==> config.mk <==
export PLATFORM = ihp-sg13g2
export DESIGN_NAME = typing_round_ctrl
export DESIGN_NICKNAME = d
export VERILOG_FILES = /design/src/rtl/typing_pkg.sv /design/src/rtl/lfsr4.sv /design/src/rtl/typing_round_ctrl.sv
export SDC_FILE = /design/constraint.sdc
export NUM_CORES = 1
export LEC_CHECK = 0
export ABC_AREA = 1
export BUFFER_PORTS_ARGS = -buffer_cell sg13g2_buf_1
export CAP_MARGIN = 20
export CORE_AREA = 24 24 87 90
export CTS_BUF_LIST = sg13g2_buf_4 sg13g2_buf_8
export CTS_CLUSTER_SIZE = 4
export DETAILED_ROUTE_END_ITERATION = 8
export DIE_AREA = 0 0 111 114
export HOLD_SLACK_MARGIN = 0.03
export PLACE_DENSITY = 0.73
export SYNTH_ARGS = -nofsm -noshare
export SYNTH_HDL_FRONTEND = slang
export SYNTH_SLANG_ARGS = --single-unit
==> constraint.sdc <==
create_clock -name clk -period 2.5 [get_ports clk]
set_clock_uncertainty 0.05 [all_clocks]
set_input_delay 0.25 -clock clk [delete_from_list [all_inputs] [get_ports clk]]
set_output_delay 0.25 -clock clk [all_outputs]
set_load 0.005 [all_outputs]
==> src/rtl/typing_pkg.sv <==
// -----------------------------------------------------------------------------
// typing_pkg
// Shared types and constants for the typing-tutor round sequencer.
//   state_t    : round FSM states
//   DIGIT_MAX  : largest displayable digit, used for score saturation and
//                target folding
//   LFSR_TAPS  : feedback taps of the 4-bit target LFSR (bits 3 and 2)
//   digit_of() : folds a 4-bit LFSR value (1..15) onto a decimal digit 0..9
// -----------------------------------------------------------------------------
package typing_pkg;

  typedef enum logic [1:0] {
    IDLE = 2'd0,
    LOAD = 2'd1,
    PLAY = 2'd2,
    DONE = 2'd3
  } state_t;

  localparam logic [3:0] DIGIT_MAX = 4'd9;
  localparam logic [3:0] LFSR_TAPS = 4'b1100;

  // Values 10..15 wrap onto 0..5 so every LFSR state names a keypad digit.
  function automatic logic [3:0] digit_of(input logic [3:0] value);
    logic [3:0] folded;
    folded = value;
    if (value > DIGIT_MAX) begin
      folded = value - 4'd10;
    end
    return folded;
  endfunction

endpackage : typing_pkg

==> src/rtl/lfsr4.sv <==
// -----------------------------------------------------------------------------
// lfsr4
// 4-bit Fibonacci LFSR, next = {q[2:0], q[3]^q[2]}, maximal period 15.
// Advances only when step is high, so the owner decides when a new target
// is drawn.
// Ports:
//   clk    in   system clock
//   rst_n  in   asynchronous active-low reset, loads SEED
//   step   in   advance one state this cycle
//   q      out  current LFSR state (never zero for a nonzero SEED)
// -----------------------------------------------------------------------------
module lfsr4
  import typing_pkg::*;
#(
  parameter logic [3:0] SEED = 4'b0001
) (
  input  logic       clk,
  input  logic       rst_n,
  input  logic       step,
  output logic [3:0] q
);

  logic feedback;

  assign feedback = ^(q & LFSR_TAPS);

  // NOTE: registers use non-blocking (<=) so every flop samples the
  // pre-edge values; blocking here would create ordering-dependent races.
  always_ff @(posedge clk or negedge rst_n) begin
    if (!rst_n) begin
      q <= SEED;
    end else if (step) begin
      q <= {q[2:0], feedback};
    end
  end

endmodule : lfsr4

==> src/rtl/typing_round_ctrl.sv <==
// -----------------------------------------------------------------------------
// typing_round_ctrl
// Round sequencer for the typing tutor: owns the target digit, the score and
// the seconds remaining, grades keypresses and feeds the four-digit display.
// Ports:
//   clk        in   system clock
//   rst_n      in   asynchronous active-low reset
//   start      in   pulse, begins a round from IDLE or DONE
//   tick_1hz   in   pulse, once per second
//   key_valid  in   pulse, key_code valid this cycle
//   key_code   in   pressed digit (10..15 always grade as a miss)
//   target     out  digit to type, 0..9 (display random_num_in)
//   score      out  hits, 0..9 (display score_in)
//   time_left  out  seconds remaining (display time_in)
//   hit        out  one-cycle pulse on a correct key
//   miss       out  one-cycle pulse on a wrong key
//   game_over  out  high while the round is finished
// All outputs come straight from flops or from flops through the target fold;
// no input has a combinational path to an output.
// -----------------------------------------------------------------------------
module typing_round_ctrl
  import typing_pkg::*;
#(
  parameter int         GAME_SECONDS = 15,
  parameter logic [3:0] LFSR_SEED    = 4'b0001
) (
  input  logic       clk,
  input  logic       rst_n,
  input  logic       start,
  input  logic       tick_1hz,
  input  logic       key_valid,
  input  logic [3:0] key_code,
  output logic [3:0] target,
  output logic [3:0] score,
  output logic [3:0] time_left,
  output logic       hit,
  output logic       miss,
  output logic       game_over
);

  localparam logic [3:0] ROUND_TIME = 4'(GAME_SECONDS);

  state_t     state;
  state_t     state_nxt;
  logic [3:0] lfsr_q;
  logic       key_match;
  logic       lfsr_step;
  logic       final_tick;

  // ---------------------------------------------------------------------------
  // Target generation: a new digit is drawn at round start and after each hit.
  // ---------------------------------------------------------------------------
  lfsr4 #(
    .SEED (LFSR_SEED)
  ) u_lfsr (
    .clk   (clk),
    .rst_n (rst_n),
    .step  (lfsr_step),
    .q     (lfsr_q)
  );

  assign target     = digit_of(lfsr_q);
  assign key_match  = (key_code == target);
  assign lfsr_step  = (state == LOAD) || ((state == PLAY) && key_valid && key_match);
  assign final_tick = (state == PLAY) && tick_1hz && (time_left == 4'd1);
  assign game_over  = (state == DONE);

  // ---------------------------------------------------------------------------
  // Next-state logic
  // ---------------------------------------------------------------------------
  // NOTE: state_nxt is assigned a default before the case so no path leaves
  // it unassigned, which would otherwise infer a latch.
  always_comb begin
    state_nxt = state;
    case (state)
      IDLE: if (start) state_nxt = LOAD;
      LOAD: state_nxt = PLAY;
      PLAY: if (final_tick) state_nxt = DONE;
      DONE: if (start) state_nxt = LOAD;
      default: state_nxt = IDLE;
    endcase
  end

  // ---------------------------------------------------------------------------
  // State, score, timer and grading pulses
  // ---------------------------------------------------------------------------
  always_ff @(posedge clk or negedge rst_n) begin
    if (!rst_n) begin
      state     <= IDLE;
      score     <= 4'd0;
      time_left <= ROUND_TIME;
      hit       <= 1'b0;
      miss      <= 1'b0;
    end else begin
      state <= state_nxt;
      hit   <= 1'b0;
      miss  <= 1'b0;

      case (state)
        LOAD: begin
          score     <= 4'd0;
          time_left <= ROUND_TIME;
        end

        PLAY: begin
          // A key and a tick in the same cycle both take effect, including
          // the final tick: the key is graded while the FSM moves to DONE.
          if (key_valid) begin
            if (key_match) begin
              hit <= 1'b1;
              if (score < DIGIT_MAX) begin
                score <= score + 4'd1;
              end
            end else begin
              miss <= 1'b1;
              if (score != 4'd0) begin
                score <= score - 4'd1;
              end
            end
          end
          if (tick_1hz) begin
            time_left <= time_left - 4'd1;
          end
        end

        // IDLE and DONE freeze the round values; keys and ticks are dropped,
        // and a start in DONE wins over a simultaneous key.
        default: ;
      endcase
    end
  end

endmodule : typing_round_ctrl

# == Word level (Yosys, flattened, before mapping) ==
# Cells that the tools add are included.
# Widths: inputs -> output; s select.
# totals
ff_bits,16
input_bits,9
out_inout_bits,15
elab_cells,53
# classes
n_addsub,4
n_lt_le_gt_ge,2
n_eq_ne,11
n_mux,17
reduce_logical,13
# ops
op,n
$mux 4,6
$pmux 4 s2,2
$sub 4x1->4 const B,2
$mux 1,6
$ne 2x2->1 const B,3
$ne 3x2->1 const B,2
$pmux 2 s3,1
$add 4x1->4 const B,1
$eq 2x2->1 const B,2
$eq 4x1->1 const B,1
$eq 4x4->1,1
$gt 4x4->1 const B,1
$logic_and 1x1->1,4
$lt 4x4->1 const B,1
$mux 2,2
$reduce_and 2->1,2
$reduce_and 4->1,1
$reduce_bool 4->1,1
$reduce_xor 4->1,1
$sub 4x4->4 const B,1
$eq 2x1->1 const B,1
$logic_not 2->1,1
$ne 2x1->1 const B,1
$reduce_bool 2->1,1
other kinds (2),2

# == Longest topological paths before layout ==
# depth
depth_word,6
depth_mapped,14
mapped_depth_nobuf,14

# == Modules after synthesis ==
# A second synthesis with hierarchy kept.
# hier_totals
cells_unflattened,124
hier_area_um2,1718.2
# modules_own_cells
mod,instances,cells_each,area_per_inst_um2,seq_area_each_um2
typing_round_ctrl,1,111,1422.5,587.9
lfsr4,1,13,295.7,196.0

# == Least setup slack after synthesis ==
# No wires, ideal clock.
# synth_path
path_kind,register to register
start,register u_lfsr.q[2]
end,register score[1]
setup_ns,0.128
arrival_time_ns,1.058
t_required_ns,2.322
slack_ns,1.264
path_stages_with_launch,11
path_buffers,0
period_less_slack_ns,1.236
path_cell_list,dfrbpq_1 -> nand3_1 -> nand2_2 -> xnor2_1 -> nor2b_2 -> inv_2 -> nand3_1 -> nand3_1 -> nand2_2 -> nand3_1 -> o21ai_1
# synth_between
elab_chain_cells,6
word_cells_on_any_way,10
classes_between,add/sub: 1; order compare: 1; eq/ne: 3; mux: 4; reduce/logical: 1
# synth_rtl
element,line_no,source
start: declaration,lfsr4.sv:20,output logic [3:0] q
start signal: assignment,lfsr4.sv:33,"q <= {q[2:0], feedback};"
$gt 4x4->1 (*),typing_pkg.sv:26,if (value > DIGIT_MAX) begin
$mux 4 (*),typing_pkg.sv:26,
net target[1],typing_round_ctrl.sv:33,"output logic [3:0] target,"
$eq 4x4->1 (*),typing_round_ctrl.sv:63,assign key_match = (key_code == target);
$mux 4,typing_round_ctrl.sv:109,if (key_match) begin
$mux 4,typing_round_ctrl.sv:108,if (key_valid) begin
$pmux 4 s2,typing_round_ctrl.sv:99,case (state)
end signal: assignment,typing_round_ctrl.sv:112,score <= score + 4'd1;
end signal: assignment,typing_round_ctrl.sv:117,score <= score - 4'd1;
end: declaration,typing_round_ctrl.sv:34,"output logic [3:0] score,"
# Mark *: on every way through the listed nets, which the timed path passes. The rest lies on a longest branch. The select of a mux whose other input is x is not followed.
# A chain may end at the register's enable or synchronous reset.

# == Worst setup path in the final report ==
# layout_path
start,register u_lfsr.q[2]
end,register score[1]
# layout_between
elab_chain_cells,6
word_cells_on_any_way,10
classes_between,add/sub: 1; order compare: 1; eq/ne: 3; mux: 4; reduce/logical: 1
# layout_rtl
element,line_no
$sub 4x4->4 / $gt 4x4->1 (equally long branches),"typing_pkg.sv:27, typing_pkg.sv:26"
$mux 4 (*),typing_pkg.sv:26
$eq 4x4->1 (*),typing_round_ctrl.sv:63
$mux 4,typing_round_ctrl.sv:109
$mux 4,typing_round_ctrl.sv:108
$pmux 4 s2,typing_round_ctrl.sv:99
# Every way passes the cells marked *; elsewhere a longest branch is shown, timed or not. The select of a mux whose other input is x is not followed.

==> results.py <==
metrics = {
    "outcome": {
        "status": "complete, no violations",
    },
    "placement": {
        "gp_congestion": 0.506,
        "port_buffers": 23,
        "place_area_um2": 1890,
        "hpwl_um": 2700,
    },
    "worst_setup_path": {
        "cp.required_ns": 2.50,
        "critPathMaxFanout": 8,
        "worstPathArrival_ns": 1.40,
        "crit_path_start": "u_lfsr.q[2]",
        "worstReg2RegStart": "u_lfsr.q[2]",
        "start_kind": "register",
        "critical_path_class": "reg -> reg",
        "cp-end-kind": "register",
    },
    "synth": {
        "post-synth-top-area-cell": "dfrbpq_1",
        "synth.top_cell.area_share": 0.458,
        "synth_warnings": 1,
        "netlist_area_um2": 1710,
        "syn_inst": 131,
        "ys_seq_elements": 16,
        "yosysSeqAreaShare": 0.458,
        "avgSynthCellArea_um2": 13.1,
        "ys_types": 21,
        "synth_area_leaders": "dfrbpq_1 (46%), nand2_1 (9.3%), nand3_1 (8.5%)",
        "syn_nets": 140,
    },
    "global_routing": {
        "overflow": 0,
        "first_global_vias": 870,
        "antenna_found_initial": 0,
        "grt_usage": 0.0381,
        "grt_pass1_wl_um": 5300,
        "grt_max_degree": 9,
    },
    "clocking": {
        "cts_tree": "built",
        "clockRootBuffer": "buf_4",
        "postCtsResizedCells": 0,
        "postCtsSetupBuffers": 0,
        "postCtsHoldBufs": 0,
        "insertion_delay_ns": 0.18,
        "cts_buffers": 5,
        "clk_pin_slew_ns": 0.04,
        "cts_num_sinks": 16,
        "htree_num_levels": 2,
        "clockBufferDepth": 2,
    },
    "route": {
        "routedWlPerCell_um": 19.9,
        "postRouteAntennaNets": 0,
        "drt_iter0_drc": 104,
        "totalWireLength_um": 3190,
        "viasPerCell": 5.47,
        "remaining_drc_errors": 0,
        "first_pass_iters": 4,
        "vias": 875,
    },
    "power_and_ir_drop": {
        "power.density_nw_per_um2": 566,
        "peakVddDrop_uv": 3030,
        "p_leak_nw": 120,
    },
    "floorplan": {
        "num_rows": 16,
        "initial_core_util": 0.450,
        "die-area_um2": 12700,
        "die_w_um": 111,
        "die_h_um": 114,
        "coreArea_um2": 3800,
        "tap_cells": 0,
        "ioPinCount": 24,
    },
    "sta": {
        "setup_viol": 0,
        "fmax_ghz": 0.716,
        "worst_pin_slew_ns": 0.250,
        "fin_crit_sh": 0.558,
        "drv_slew": 0,
        "layout_min_cycle_time_ns": 1.40,
        "rsz0062_at_grt": "no",
        "slew_headroom": 0.900,
        "fin_setup_tns_ns": 0,
        "finalHoldViolCount": 0,
        "drv_fanout": 0,
    },
    "finish": {
        "fin_area_um2": 1960,
        "nNetsFinal": 171,
        "layout-drive-gt1-share": 0.0813,
        "areaGrowthSynthToFinish_pct": 14.4,
        "insertedDiodeCount": 0,
    },
    "worst_hold_path": {
        "holdCritPathClass": "in -> reg",
        "min_from": "start",
    },
    "job": {
        "cap_violations": 0,
    },
}
-- layout by cell type, fill, tap and decap left out --
master / Yosys / final
a21oi_1: 5 / 5
a21oi_2: 1 / 1
a22oi_1: 1 / 1
buf_1: 1 / 25
buf_4: 0 / 5
dfrbpq_1: 16 / 16
inv_1: 23 / 23
inv_2: 2 / 2
inv_4: 1 / 1
nand2_1: 22 / 22
nand2_2: 3 / 3
nand2b_1: 1 / 1
nand3_1: 16 / 16
nand3b_1: 1 / 1
nor2_1: 17 / 17
nor2b_1: 3 / 3
nor2b_2: 1 / 1
nor3_1: 5 / 5
o21ai_1: 7 / 7
or2_1: 1 / 1
xnor2_1: 3 / 3
xor2_1: 1 / 1
-- metrics by stage --
stage	setup WS [ns]	hold slack [ns]	power, mW	instances	util
2_1_floorplan	1.26	0.229	0.851	131	-
3_3_place_gp	1.17	0.251	0.969	155	0.496
3_5_place_dp	1.12	0.250	0.989	155	0.496
4_1_cts	1.10	0.165	1.12	160	0.515
5_1_grt	0.871	0.170	1.20	160	0.515
6_report	1.10	0.170	1.11	160	0.515
-- routing by layer --
layer | GRT usage | vias up | wire length (um)
Metal5 | 0 | - | 5
Metal4 | 0 | 2 | 50
Metal3 | 0.0551 | 17 | 1340
Metal2 | 0.104 | 369 | 1790
Metal1 | - | 487 | -
-- Yosys cell counts (all sizes together) --
cell type,instances
nor2,17
a22oi,1
o21ai,7
nand3b,1
xor2,1
nand2b,1
a21oi,6
nor3,5
dfrbpq,16
nor2b,4
xnor2,3
nand3,16
or2,1
inv,26
buf,1
nand2,25
-- report_power, final --
part           switching, mW  total (mW)  internal (mW)
Sequential            0.0701       0.568          0.498
Clock                 0.0545       0.128         0.0731
Combinational          0.244       0.413          0.169
-- cell type report --
type	count	area [um2]
clock buffers	5	72.6
fillers	239	1850
inverters	26	151
multi-input cells	88	769
flip-flops and latches	16	784
repair buffers	25	181
-- flip-flops by register name, indices dropped and copies added (netlist names) --
name       cells
u_lfsr.q       4
state          2
score          4
hit            1
time_left      4
miss           1
-- critical path: stages (launching register included) --
cell and delay [ns]:
dfrbpq_1 0.27, nor2_1 0.08, nand2_1 0.06, nand2b_1 0.06
nand2_1 0.05, nand3_1 0.10, nor2b_2 0.14, inv_2 0.05
nand3_1 0.04, nand3_1 0.15, nand2_2 0.09, nand3_1 0.09
o21ai_1 0.05
-- path summary, 6_finish.rpt --
path | to | slack, ns | cells after the start
setup / recovery | score[1] | 1.10 | 12
hold / removal | state[1] | 0.17 | 2
setup reg to reg | score[1] | 1.10 | 12
hold reg to reg | time_left[0] | 0.26 | 2
max in group asynchronous | hit | 1.64 | 3
min in group asynchronous | time_left[0] | 0.26 | 1
-- logic make-up (layout without fill, tap and decap cells) --
logic type                after synthesis  after routing  share of synthesized area
AOI/OAI and AO/OA                      14             14                     0.0785
xor gates and xnor gates                4              4                     0.0339
buffers and inverters                  27             56                     0.0923
DFF                                    16             16                      0.458
and+or+nand+nor                        70             70                      0.337
(Power assumes the default switching activity.)
